[config.mk]
export PLATFORM = asap7
export DESIGN_NAME = key_event_conditioner
export DESIGN_NICKNAME = d
export VERILOG_FILES = /design/src/rtl/balls_pkg.sv /design/src/rtl/key_debounce.sv /design/src/rtl/key_event_conditioner.sv
export SDC_FILE = /design/constraint.sdc
export NUM_CORES = 1
export LEC_CHECK = 0
export ABC_CLOCK_PERIOD_IN_PS = 360
export BUFFER_PORTS_ARGS = -buffer_cell BUFx2_ASAP7_75t_R
export CAP_MARGIN = 20
export CORE_MARGIN = 1
export CORE_UTILIZATION = 35
export CORNER = TC
export CTS_BUF_LIST = BUFx4_ASAP7_75t_R
export CTS_CLUSTER_SIZE = 28
export DETAILED_ROUTE_END_ITERATION = 7
export PLACE_DENSITY = 0.51
export REMOVE_ABC_BUFFERS = 1
export SYNTH_ARGS = -nofsm -noshare
export SYNTH_HDL_FRONTEND = slang
export SYNTH_SLANG_ARGS = --single-unit
[constraint.sdc]
# times in ps, capacitances in fF
create_clock -name CLOCK_50 -period 360 [get_ports CLOCK_50]
set_input_delay 72 -clock CLOCK_50 [delete_from_list [all_inputs] [get_ports CLOCK_50]]
set_output_delay 72 -clock CLOCK_50 [all_outputs]
set_load 3 [all_outputs]
[src/rtl/balls_pkg.sv]
// Shared constants for the key-input path and the ADALINE predictor core.
//   CLK_HZ            : system clock frequency
//   DEBOUNCE_DEFAULT  : default debounce interval, 10 ms at CLK_HZ
//   EV_K1 / EV_K2     : event encodings, same as the predictor core's xin values
package balls_pkg;

    localparam int   CLK_HZ           = 50_000_000;
    localparam int   DEBOUNCE_DEFAULT = CLK_HZ / 100;
    localparam logic EV_K1            = 1'b1;
    localparam logic EV_K2            = 1'b0;

endpackage

[src/rtl/key_debounce.sv]
// One push-button conditioner: 2-flop synchroniser, debouncer and press pulse.
//   CLOCK_50 : clock
//   reset    : synchronous, active-high
//   raw      : raw button, asynchronous, active-low
//   level    : debounced level, active-high (pressed = 1)
//   press    : one-cycle pulse on each debounced press
module key_debounce
    import balls_pkg::*;
#(
    parameter int DEBOUNCE_CYCLES = DEBOUNCE_DEFAULT,
    parameter int CNT_W           = 19
) (
    input  logic CLOCK_50,
    input  logic reset,
    input  logic raw,
    output logic level,
    output logic press
);

    logic [1:0]       sync_reg;
    logic             st_reg, st_next;
    logic [CNT_W-1:0] cnt_reg, cnt_next;
    logic             level_reg;
    logic             press_reg;

    always_comb begin
        st_next  = st_reg;
        cnt_next = cnt_reg;
        if (sync_reg[1] == st_reg) begin
            cnt_next = '0;
        end else if (cnt_reg == CNT_W'(DEBOUNCE_CYCLES - 1)) begin
            st_next  = sync_reg[1];
            cnt_next = '0;
        end else begin
            cnt_next = cnt_reg + 1'b1;
        end
    end

    always_ff @(posedge CLOCK_50) begin
        if (reset) begin
            sync_reg  <= 2'b11;
            st_reg    <= 1'b1;
            cnt_reg   <= '0;
            level_reg <= 1'b0;
            press_reg <= 1'b0;
        end else begin
            sync_reg  <= {sync_reg[0], raw};
            st_reg    <= st_next;
            cnt_reg   <= cnt_next;
            level_reg <= ~st_reg;
            // level_reg still holds ~st from the previous cycle, so this
            // fires exactly once, in step with level rising.
            press_reg <= ~st_reg & ~level_reg;
        end
    end

    assign level = level_reg;
    assign press = press_reg;

endmodule

[src/rtl/key_event_conditioner.sv]
// Conditions buttons k1/k2 into single-bit press events behind a one-entry
// valid/ready buffer for the predictor core.
//   CLOCK_50 : clock          reset    : synchronous, active-high
//   k1, k2   : raw buttons, asynchronous, active-low
//   ev_valid : event pending  ev_bit   : 1 = k1 press, 0 = k2 press
//   ev_ready : consumer takes the pending event this cycle
//   k1_down, k2_down : debounced levels, active-high
//   drop_cnt : saturating count of discarded presses
module key_event_conditioner
    import balls_pkg::*;
#(
    parameter int DEBOUNCE_CYCLES = DEBOUNCE_DEFAULT,
    parameter int CNT_W           = 19,
    parameter int DROP_W          = 8
) (
    input  logic              CLOCK_50,
    input  logic              reset,
    input  logic              k1,
    input  logic              k2,
    output logic              ev_valid,
    output logic              ev_bit,
    input  logic              ev_ready,
    output logic              k1_down,
    output logic              k2_down,
    output logic [DROP_W-1:0] drop_cnt
);

    // Index 0 is k1, index 1 is k2.
    logic [1:0] raw_key;
    logic [1:0] level_key;
    logic [1:0] press_key;

    assign raw_key = {k2, k1};

    genvar gi;
    generate
        for (gi = 0; gi < 2; gi++) begin : g_key
            key_debounce #(
                .DEBOUNCE_CYCLES (DEBOUNCE_CYCLES),
                .CNT_W           (CNT_W)
            ) u_debounce (
                .CLOCK_50 (CLOCK_50),
                .reset    (reset),
                .raw      (raw_key[gi]),
                .level    (level_key[gi]),
                .press    (press_key[gi])
            );
        end
    endgenerate

    logic              ev_valid_reg, ev_valid_next;
    logic              ev_bit_reg, ev_bit_next;
    logic [DROP_W-1:0] drop_cnt_reg, drop_cnt_next;
    logic              accept;
    logic              slot_free;
    logic [1:0]        drop_inc;
    logic [DROP_W:0]   drop_sum;

    always_comb begin
        accept        = ev_valid_reg & ev_ready;
        slot_free     = ~ev_valid_reg | accept;
        ev_valid_next = ev_valid_reg;
        ev_bit_next   = ev_bit_reg;
        drop_inc      = 2'd0;

        if (slot_free) begin
            // k1 wins a tie; a simultaneous k2 press is discarded.
            if (press_key[0]) begin
                ev_valid_next = 1'b1;
                ev_bit_next   = EV_K1;
                drop_inc      = {1'b0, press_key[1]};
            end else if (press_key[1]) begin
                ev_valid_next = 1'b1;
                ev_bit_next   = EV_K2;
            end else if (accept) begin
                ev_valid_next = 1'b0;
            end
        end else begin
            drop_inc = {1'b0, press_key[0]} + {1'b0, press_key[1]};
        end

        drop_sum = {1'b0, drop_cnt_reg} + (DROP_W + 1)'(drop_inc);
        if (drop_sum[DROP_W]) begin
            drop_cnt_next = '1;
        end else begin
            drop_cnt_next = drop_sum[DROP_W-1:0];
        end
    end

    always_ff @(posedge CLOCK_50) begin
        if (reset) begin
            ev_valid_reg <= 1'b0;
            ev_bit_reg   <= 1'b0;
            drop_cnt_reg <= '0;
        end else begin
            ev_valid_reg <= ev_valid_next;
            ev_bit_reg   <= ev_bit_next;
            drop_cnt_reg <= drop_cnt_next;
        end
    end

    assign ev_valid = ev_valid_reg;
    assign ev_bit   = ev_bit_reg;
    assign k1_down  = level_key[0];
    assign k2_down  = level_key[1];
    assign drop_cnt = drop_cnt_reg;

endmodule
# After elaboration in Yosys (flattened, before gate mapping)
# Cells that the tools add are included.
dict set report op_classes {
  bitwise_logic 11
  addsub 4
  n_reduce_logical 8
  mux 8
  n_eq_ne 4
}
# operator n
set op_table {}
lappend op_table {{adder 19 x 1 -> 19 bit (second input constant)} 2}
lappend op_table {{equality test 19 bit (second input constant)} 2}
lappend op_table {{adder 8 x 2 -> 9 bit} 1}
lappend op_table {{2-to-1 mux 8 bit} 1}
lappend op_table {{AND reduction 2 bit} 4}
lappend op_table {{NOT 1 bit} 7}
lappend op_table {{2-to-1 mux 1 bit} 6}
lappend op_table {{OR reduction 3 bit} 2}
lappend op_table {{bitwise AND 1 bit} 3}
lappend op_table {{nonzero test 3 bit} 1}
lappend op_table {{adder 1 x 1 -> 2 bit} 1}
lappend op_table {{equality test 1 bit} 2}
lappend op_table {{2-to-1 mux 2 bit} 1}
lappend op_table {{nonzero test 2 bit} 1}
lappend op_table {{OR 1 bit} 1}
dict set report totals {
  register_bits 58
  in_bits 5
}

# Logic depth before layout (Yosys ltp)
# Gate-level depths: netlist of run 1.
dict set report depth {
  ltp_word 5
  depth_mapped 7
}

# Hierarchy
# A second synthesis of run 1 with hierarchy kept.
dict set report hier_totals {
  hier_cells 278
  hier_area_um2 37.704
}
# module area_each_um2 cells_each n_inst
set modules_own_cells {}
lappend modules_own_cells {key_debounce 14.507 104 2}
lappend modules_own_cells {key_event_conditioner 8.690 70 1}

# Least setup slack after synthesis of run 1
# No wires, ideal clock.
dict set report synth_timing {
  path_type {reg2reg}
  from {reg g_key[1].u_debounce.cnt_reg[3]}
  to {reg g_key[1].u_debounce.cnt_reg[13]}
  n_path_buf 1
  t_arrival_ps 293.3
  slack_ps 46.5
  setup_ps 20.3
  t_required_ps 339.7
  period_less_slack_ps 313.5
  path_stages_with_launch 7
  cell_sequence {DFFHQNx1 OR5x1 OR5x1 BUFx3 OR5x1 NAND2x1 AND3x2}
}
dict set report synth_via {
  elab_chain_len 2
  elab_cells_between_ends 3
  cone_classes {add/sub: 1; eq/ne: 1; reduce/logical: 1}
}
# element line
set synth_lines {}
lappend synth_lines {{start, declared} key_debounce.sv:22} ;# logic [CNT_W-1:0] cnt_reg, cnt_next;
lappend synth_lines {{start signal, assigned} key_debounce.sv:49} ;# cnt_reg <= cnt_next;
lappend synth_lines {{branches (longest 2 deep; another with adder 19 x 1 -> 19 bit)} -}
# Parallel ways; which one is timed is not known.
# A chain may end at the register's enable or synchronous reset.

# Worst setup path after layout of run 1
dict set report layout_timing {
  from {reg g_key[0].u_debounce.cnt_reg[3]}
  to {reg g_key[0].u_debounce.cnt_reg[15]}
}
dict set report layout_via {
  elab_chain_len 2
  elab_cells_between_ends 3
  cone_classes {add/sub: 1; eq/ne: 1; reduce/logical: 1}
}
# element line
set layout_lines {}
lappend layout_lines {{start, declared} key_debounce.sv:22}
lappend layout_lines {{start signal, assigned} key_debounce.sv:49}
lappend layout_lines {{branches (longest 2 deep; another with adder 19 x 1 -> 19 bit)} -}
# Parallel ways; which one is timed is not known.

==> metrics.txt, run 1 <==
Final Setup Violations 0; Placed Cells 348; PwrDens 7830 nW/um^2; worst clock skew 3.96 ps; Horiz. Die Dim 12.2 um; Critical Path Max Stage Delay 71 ps; Slew @ Worst Pin 131 ps; postcts setup bufs 0; Worst slew margin 59.1%; Slowest-stage cell, CP OR5x1; Clock Tree Buf Depth 2; number of global-route vias before repair 2,041; Die Ht 12.2 um; Leak 36.6 nW; number of core rows 37; Area Overhead vs Synth 11.5%; largest net degree at the start of global routing 19; proportion of layout cells with a drive suffix above 1 30.3%; initial DRC count 45; DR vias 2,143; VDD IR max 2050 uV; register bit total from synthesis 58; io pins 17; drt pass-1 iters 3; RSZ-0062 raised after global routing false; worst-path cell chain OR5x1 -> OR4x1 -> OR4x1 -> XNOR2x2 -> AND2x2; mean cell area of the mapped netlist 0.138 sq um; Hold Fails Final Rpt 0; wire per inst 1.41 um; antenna-violating nets left 0; most common flop cell mapped by yosys DFFHQNx1; ys async rst share 0%; core area 101 sq um; gpl congestion 0.484; vias per inst 5.89; Worst EP arrival 363 ps; Total GRT Usage 4.58%; Skew-Pair Late Insertion Delay 62 ps; CTS root buf BUFx4; Setup crit end kind flip-flop; Final Total Pwr 0.320 mW; hold crit path type in2reg; critical path class reg2reg; post-DP HPWL 354 um; post-layout net count 290; status finished clean; CTS tree built; CP Launch Type flip-flop; Max Cap Viol 0; PortBufs 16; Worst EP required 410 ps; max reg flops 38; Cells after Synth 265; crit path time final 314 ps; Tcrit/Tclk final 87.1%; drt total wl 514 um; die area 150 sq um; synth unique cells 27; Slew Limit Fails 0; YS warnings 1; ANT cells 0; post-cts gate resize count 0; fin cells 364; clk slew on worst S/H paths 21 ps; Fmax 3190 MHz; Post-Place Cell Area 39.4 sq um; commonest cells after routing, fill and taps aside DFFHQNx1, AND3x1, INVx1; Post-CTS Hold Fix Bufs 0; DRC 0; Buf/Inv on CP 0; Synth Cell Area 36.6 sq um; final non-filler cell area 40.8 sq um; clock sinks 58; sequential area share after synthesis 46.2%; CTS Buf Count 9; most used cell, CP OR4x1; first-pass GRT wire length 874 um; crit-path leading delay family simple AND/OR/NAND/NOR gates; CTS H-Tree Depth 3; hold_ws 31.7 ps; grt total ovfl 0; crit path max fanout 7; Starting Density 36.1%; Setup TNS 0 ps; most common cell after layout, fill and taps aside DFFHQNx1
==> report_power, final <==
| part | leakage (nW) | switching (mW) | internal (mW) |
|---|---|---|---|
| sequential | 12.7 | 0.000569 | 0.190 |
| clock | 1.51 | 0.0724 | 0.0508 |
| combinational | 22.4 | 0.00342 | 0.00191 |
| total | 36.6 | 0.0764 | 0.243 |
==> worst reg2reg max path: stages (launching register included) <==
cell,delay (ps)
DFFHQNx1,63
OR5x1,71
OR4x1,62
OR4x1,53
XNOR2x2,33
AND2x2,19
==> cell families after synthesis <==
family                    Yosys count  synth area share (%)
and+or+nand+nor                   128                  32.3
DFF                                58                  46.2
buffers and inverters              34                  4.82
AOI/OAI and AO/OA                  27                  8.76
xor gates and xnor gates           18                  7.93
==> cells in the mapped netlist (6+ instances only) <==
library cell  count  area [sq um]
AND3x1           28          2.45
AND2x2           13          1.14
DFFHQNx1         58          16.9
NOR2x1            7         0.612
BUFx2             8         0.583
OR3x1            17          1.49
OR2x2            16          1.40
OAI21x1          10          1.17
XOR2x2            6         0.962
OR5x1             9          1.05
INVx1            25          1.09
NAND2x1          23          2.01
XNOR2x2          11          1.76
==> area by class of cell <==
cell class	instances	area, sq um
Fill cell	492	60.6
Timing Repair Buffer	18	1.34
Multi-Input combinational cell	173	17.9
Clock buffer	9	0.919
Sequential cell	58	16.9
Inverter	25	1.09
Clock inverter	7	0.452
Tap cell	74	2.16
==> metal layers <==
layer  vias to the layer above  global-route usage (%)  wire length (um)  part of all wire [%]
M1                         937                       -                 -                     -
M3                          64                    8.15               235                    46
M4                          20                    1.31                28                   5.4
M7                           -                       0                 0                     0
M6                           0                       0                 0                     0
M2                        1122                    10.2               231                    45
M5                           0                    2.99                19                   3.7
==> metrics by stage <==
step | utilization (%) | setup WS (ps)
after detailed placement | 38.9 | 44.3
after global placement | 38.9 | 45.1
after CTS | 40.2 | 45.5
final | 40.2 | 46.4
after global routing | 40.2 | 34.1
after floorplan | - | 45.1
==> final timing paths <==
path                                                   start                                          to  slack [ps]  cells past startpoint
setup / recovery   g_key[0].u_debounce.cnt_reg[3]$_SDFF_PP0_  g_key[0].u_debounce.cnt_reg[15]$_SDFF_PP0_          46                      5
hold / removal                                            k1  g_key[0].u_debounce.sync_reg[0]$_SDFF_PP1_          32                      2
setup reg to reg   g_key[0].u_debounce.cnt_reg[3]$_SDFF_PP0_  g_key[0].u_debounce.cnt_reg[15]$_SDFF_PP0_          46                      5
hold reg to reg   g_key[1].u_debounce.sync_reg[0]$_SDFF_PP1_  g_key[1].u_debounce.sync_reg[1]$_SDFF_PP1_          42                      1
Note: power is estimated with default switching activity, not from simulation.
==> inputs of run 2 (changes only) <==
--- a/config.mk
+++ b/config.mk
@@ -5,7 +5,7 @@
 export SDC_FILE = /design/constraint.sdc
 export NUM_CORES = 1
 export LEC_CHECK = 0
-export ABC_CLOCK_PERIOD_IN_PS = 360
+export ABC_CLOCK_PERIOD_IN_PS = 300
 export BUFFER_PORTS_ARGS = -buffer_cell BUFx2_ASAP7_75t_R
 export CAP_MARGIN = 20
 export CORE_MARGIN = 1
==> constraint.sdc (replaced) <==
# times in ps, capacitances in fF
create_clock -name CLOCK_50 -period 300 [get_ports CLOCK_50]
set_input_delay 60 -clock CLOCK_50 [delete_from_list [all_inputs] [get_ports CLOCK_50]]
set_output_delay 60 -clock CLOCK_50 [all_outputs]
set_load 3 [all_outputs]
==> run 2 against run 1 <==
- final cell count rose by 5.8%
- sequential cell count did not move
- total power rose by 21%
- critical endpoint is now g_key[1].u_debounce.cnt_reg[13]$_SDFF_PP0_
- highest routed layer unchanged
==> metrics.txt, run 2 (synthesis results as in run 1) <==
vias per inst 5.78 (-1.8%); Clock Tree Buf Depth 2 (unchanged); worst-path cell chain OR5x1 -> OR5x1 -> OR5x1 -> NAND2x1 -> AND3x2; Setup crit start g_key[1].u_debounce.cnt_reg[4]$_SDFF_PP0_; Leak 40.8 nW (+12%); Area Overhead vs Synth 16.6%; number of core rows 37 (unchanged); io pins 17 (unchanged); CTS root buf BUFx4; most used cell, CP OR5x1; largest net degree at the start of global routing 19 (unchanged); Starting Density 36.1% (unchanged); Die Ht 12.2 um (unchanged); Skew-Pair Late Insertion Delay 60 ps (about the same); postcts setup bufs 0 (unchanged); clk slew on worst S/H paths 21 ps (about the same); die area 150 sq um (unchanged); CTS tree built; Post-CTS Hold Fix Bufs 0 (unchanged); RSZ-0062 raised after global routing false; post-layout net count 311 (+7.2%); post-cts gate resize count 0 (unchanged); Post-Place Cell Area 41.3 sq um (+4.7%); PwrDens 9090 nW/um^2 (+16%); number of global-route vias before repair 2,164 (+6.0%); clock sinks 58 (unchanged); max reg flops 38 (unchanged); Placed Cells 369 (+6.0%); wire per inst 1.37 um (-3.1%); Slowest-stage cell, CP OR5x1; core area 101 sq um (unchanged); Total GRT Usage 4.70% (+0.12 points); Critical Path Max Stage Delay 69 ps (-3 ps); VDD IR max 3320 uV (+61%); Slew @ Worst Pin 89.0 ps (-41.9 ps); hold crit path type in2reg; worst clock skew 4.06 ps (+0.104 ps); critical path class reg2reg; CP Launch Type flip-flop; post-DP HPWL 376 um (+6.0%); ANT cells 0 (unchanged); drt total wl 527 um (+2.5%); Hold Fails Final Rpt 0 (unchanged); first-pass GRT wire length 912 um (+4.3%); final non-filler cell area 42.7 sq um (+4.6%); drt pass-1 iters 2 (-1); grt total ovfl 0 (unchanged); Tcrit/Tclk final 96.1% (+9.0 points); Final Setup Violations 0 (unchanged); PortBufs 16 (unchanged); Slew Limit Fails 0 (unchanged); CTS H-Tree Depth 3 (unchanged); Horiz. Die Dim 12.2 um (unchanged); fin cells 385 (+5.8%); proportion of layout cells with a drive suffix above 1 35.0% (+4.7 points); antenna-violating nets left 0 (unchanged); Worst EP arrival 337 ps (-26 ps); DR vias 2,226 (+3.9%); gpl congestion 0.480 (-0.85%); hold_sp k2; Fmax 3470 MHz (+8.7%); Worst EP required 349 ps (-61 ps); status finished clean; initial DRC count 54 (+20%); Max Cap Viol 0 (unchanged); commonest cells after routing, fill and taps aside DFFHQNx1, AND3x1, INVx1; crit path time final 288 ps (-25.2 ps); most common cell after layout, fill and taps aside DFFHQNx1; Worst slew margin 72.2% (+13 points); CTS Buf Count 9 (unchanged); Setup crit end kind flip-flop; Layout fillers 516 (+4.9%); crit path max fanout 7 (unchanged); r2r startpoint g_key[1].u_debounce.cnt_reg[4]$_SDFF_PP0_; DRC 0 (unchanged)
run 2: changes by cell type in the layout (fill, tap and decap cells not counted):
cell	change
BUFx3	+21
INVx3	-3
INVx4	+2
BUFx4	+1
run 2: area by class of cell:
cell class | instances | area, sq um | area share, %
Clock buffer | 10 | 1.02 | 2.39
Clock inverter | 6 | 0.408 | 0.956
Inverter | 25 | 1.09 | 2.56
Multi-Input combinational cell | 173 | 17.9 | 42.0
Sequential cell | 58 | 16.9 | 39.6
Tap cell | 74 | 2.16 | 5.05
Timing Repair Buffer | 39 | 3.18 | 7.44
run 2: per-stage QoR:
stage / hold slack [ps] / power, mW / util, % / setup TNS [ps] / setup WS [ps]
finish: 19.9 / 0.388 / 42.1 / 0 / 11.6
global placement: 46.1 / 0.246 / 40.7 / 0 / 8.96
global route: 16.1 / 0.399 / 42.1 / 0 / 2.21
floorplan: 45.7 / 0.242 / - / -37.7 / -14.9
CTS: 17.6 / 0.391 / 42.1 / 0 / 11.0
detailed placement: 46.0 / 0.246 / 40.7 / 0 / 7.71
run 2: path summary, 6_finish.rpt:
check	slack (ps)	endpoint	cells past startpoint
worst min register to register	44	g_key[0].u_debounce.sync_reg[1]$_SDFF_PP1_	1
worst max register to register	12	g_key[1].u_debounce.cnt_reg[13]$_SDFF_PP0_	5
worst max-delay path	12	g_key[1].u_debounce.cnt_reg[13]$_SDFF_PP0_	5
worst min-delay path	20	g_key[1].u_debounce.sync_reg[0]$_SDFF_PP1_	2
run 2: layer usage:
layer / GRT usage [%] / vias up / routed length [um]
M1: - / 978 / -
M2: 10.7 / 1167 / 242
M3: 8.60 / 65 / 236
M4: 1.20 / 16 / 29
M5: 2.65 / 0 / 18
M6: 0 / 0 / 0
M7: 0 / - / 0
run 2: power by group:
group	leakage, nW	switching (mW)	internal [mW]
Sequential	12.7	0.000553	0.229
Combinational	26.6	0.00440	0.00293
Clock	1.60	0.0857	0.0660
Total	40.8	0.0907	0.297
run 2: critical path: cells and delay by family, from the launching register on:
kind             cells  cell delay [ps]
flip-flops           1               54
AND/OR/NAND/NOR      5              223
==> inputs of run 3 (changes only) <==
--- a/config.mk
+++ b/config.mk
@@ -9,12 +9,12 @@
 export BUFFER_PORTS_ARGS = -buffer_cell BUFx2_ASAP7_75t_R
 export CAP_MARGIN = 20
 export CORE_MARGIN = 1
-export CORE_UTILIZATION = 35
+export CORE_UTILIZATION = 62
 export CORNER = TC
 export CTS_BUF_LIST = BUFx4_ASAP7_75t_R
 export CTS_CLUSTER_SIZE = 28
 export DETAILED_ROUTE_END_ITERATION = 7
-export PLACE_DENSITY = 0.51
+export PLACE_DENSITY = 0.81
 export REMOVE_ABC_BUFFERS = 1
 export SYNTH_ARGS = -nofsm -noshare
 export SYNTH_HDL_FRONTEND = slang
==> run 3 against run 2 <==
- the flow now finishes with violations (negative setup slack)
- final cell count decreased by 4.7%
- utilization is 31 points higher
- final area decreased by 0.92%
- non-clock buffer count is the same
- critical path type unchanged
- clock power shrank 5%
==> metrics.txt, run 3 (synthesis results as in run 1) <==
clock sinks 58 (unchanged); final non-filler cell area 42.3 sq um (-0.92%); Area Overhead vs Synth 15.6%; Horiz. Die Dim 9.68 um (-21%); Clock Tree Buf Depth 2 (unchanged); Die Ht 9.68 um (-21%); Worst EP arrival 350 ps (+13 ps); DRC 0 (unchanged); initial DRC count 50 (-7.4%); hold crit path type in2reg; Leak 41.0 nW (+0.49%); critical path class reg2reg; CTS Buf Count 9 (unchanged); post-DP HPWL 373 um (-0.80%); Critical Path Max Stage Delay 71 ps (+2 ps); io pins 17 (unchanged); vias per inst 6.24 (+8.0%); post-layout net count 311 (unchanged); Sequential Power Share 60.1% (+1.1 points); CTS root buf BUFx4; first-pass GRT wire length 904 um (-0.88%); worst-path cell chain OR5x1 -> OR5x1 -> OR3x1 -> XOR2x2 -> AND2x2; Setup crit end kind flip-flop; worst clock skew 4.14 ps (+0.0749 ps); Total GRT Usage 7.69% (+3.0 points); number of global-route vias before repair 2,202 (+1.8%); core area 57.6 sq um (-43%); Final Setup Violations 1 (+1); Clk pwr share 38.0% (-1.1 points); VDD IR max 2560 uV (-23%); clk slew on worst S/H paths 21 ps (about the same); most common cell after layout, fill and taps aside DFFHQNx1; Hold Fails Final Rpt 0 (unchanged); Tcrit/Tclk final 101% (+4.5 points); PnR worst setup slack -1.89 ps (-13.5 ps); antenna-violating nets left 0 (unchanged); ANT cells 0 (unchanged); Post-CTS Hold Fix Bufs 0 (unchanged); fin cells 367 (-4.7%); Internal Dissipation 0.292 mW (-1.7%); Worst slew margin 73.4% (+1.2 points); max reg flops 38 (unchanged); CTS tree built; Slowest-stage cell, CP OR5x1; PortBufs 16 (unchanged); Skew-Pair Late Insertion Delay 61 ps (about the same); number of core rows 28 (-24%); Psw 0.0891 mW (-1.7%); DR vias 2,291 (+2.9%); Max Cap Viol 0 (unchanged); violated checks negative setup slack; proportion of layout cells with a drive suffix above 1 35.4% (+0.32 points); largest net degree at the start of global routing 19 (unchanged); Slew Limit Fails 0 (unchanged); crit path time final 302 ps (+13.5 ps); drt total wl 521 um (-1.1%); gpl congestion 0.532 (+11%); M4 wire length 36 um (+24%); RSZ-0062 raised after global routing true; commonest cells after routing, fill and taps aside DFFHQNx1, AND3x1, INVx1; Comb pwr share 2.0% (about the same); drt pass-1 iters 2 (unchanged); grt total ovfl 0 (unchanged); status complete, but fails checks; Slew @ Worst Pin 85.0 ps (-3.96 ps); sw frac 23.3% (about the same); M2 wire length 210 um (-13%); Placed Cells 348 (-5.7%); Fmax 3310 MHz (-4.5%); die area 93.8 sq um (-37%); most used cell, CP OR5x1; M3 Wirelength 259 um (+9.7%); CTS H-Tree Depth 3 (unchanged); wire per inst 1.42 um (+3.7%); PwrDens 9020 nW/um^2 (-0.76%); CP Launch Type flip-flop; Starting Density 63.6% (+28 points); Post-Place Cell Area 40.5 sq um (-1.8%); crit path max fanout 8 (+1); Worst EP required 348 ps (about the same)
==> run 3: cell types whose count changed in the layout (fill, tap and decap cells not counted) <==
| cell | previous run | this run |
|---|---|---|
| BUFx3 | 23 | 22 |
| BUFx4 | 10 | 9 |
| BUFx6f | 0 | 1 |
| INVx3 | 0 | 3 |
| INVx4 | 2 | 0 |
| NOR3x1 | 2 | 1 |
| NOR3x2 | 0 | 1 |
==> run 3: area by class of cell <==
class | count | area [sq um]
Clock buffer | 9 | 0.919
Fill cell | 316 | 15.3
Inverter | 25 | 1.09
Timing Repair Buffer | 39 | 3.24
Tap cell | 56 | 1.63
Multi-Input combinational cell | 173 | 18.1
Sequential cell | 58 | 16.9
Clock inverter | 7 | 0.452
==> run 3: final timing paths <==
| kind | from | depth (start not counted) | to | slack, ps |
|---|---|---|---|---|
| worst max-delay path | g_key[1].u_debounce.cnt_reg[1]$_SDFF_PP0_ | 5 | g_key[1].u_debounce.cnt_reg[11]$_SDFF_PP0_ | -2 |
| worst min-delay path | k2 | 2 | g_key[1].u_debounce.sync_reg[0]$_SDFF_PP1_ | 20 |
| worst max register to register | g_key[1].u_debounce.cnt_reg[1]$_SDFF_PP0_ | 5 | g_key[1].u_debounce.cnt_reg[11]$_SDFF_PP0_ | -2 |
| worst min register to register | g_key[1].u_debounce.sync_reg[0]$_SDFF_PP1_ | 1 | g_key[1].u_debounce.sync_reg[1]$_SDFF_PP1_ | 46 |
==> run 3: metal layers <==
metal / vias up / track usage, % / share of wire (%)
M1: 978 / - / -
M4: 15 / 2.84 / 6.9
M5: 0 / 3.05 / 2.7
M6: 0 / 0 / 0
M7: - / 0 / 0
M2: 1211 / 16.4 / 40
M3: 87 / 15.2 / 50
==> run 3: what timing repair did <==
item | in CTS | in global routing
setup buffers | 1 | 2
pin swaps | 1 | 5
resized for setup | 1 | 0
endpoints found under the setup margin | 6 | 3
cloned | 0 | 0
==> run 3: metrics by stage <==
stage	setup WS (ps)	util, %	hold slack, ps	total power [mW]	setup TNS [ps]
after global placement	-2.72	70.4	46.2	0.246	-2.72
after floorplan	-14.9	-	45.7	0.242	-37.7
after detailed placement	-5.28	70.4	46.4	0.246	-8.06
final	-1.89	73.5	20.5	0.382	-1.89
after global routing	-7.47	73.5	17.2	0.392	-12.2
after CTS	0.0260	73.2	19.5	0.384	0
==> run 3: power by group through the flow <==
stage / Combinational, mW / Sequential [mW] / Clock [mW]
floorplan: 0.00333 / 0.239 / 0
global placement: 0.00727 / 0.238 / 0
detailed placement: 0.00732 / 0.238 / 0
CTS: 0.00759 / 0.229 / 0.147
global route: 0.00797 / 0.229 / 0.156
finish: 0.00753 / 0.229 / 0.145
==> run 3: critical path: cells and delay by family, from the launching register on <==
family	cells	cell delay (ps)
xor gates and xnor gates	1	36
DFF	1	65
and+or+nand+nor	4	187
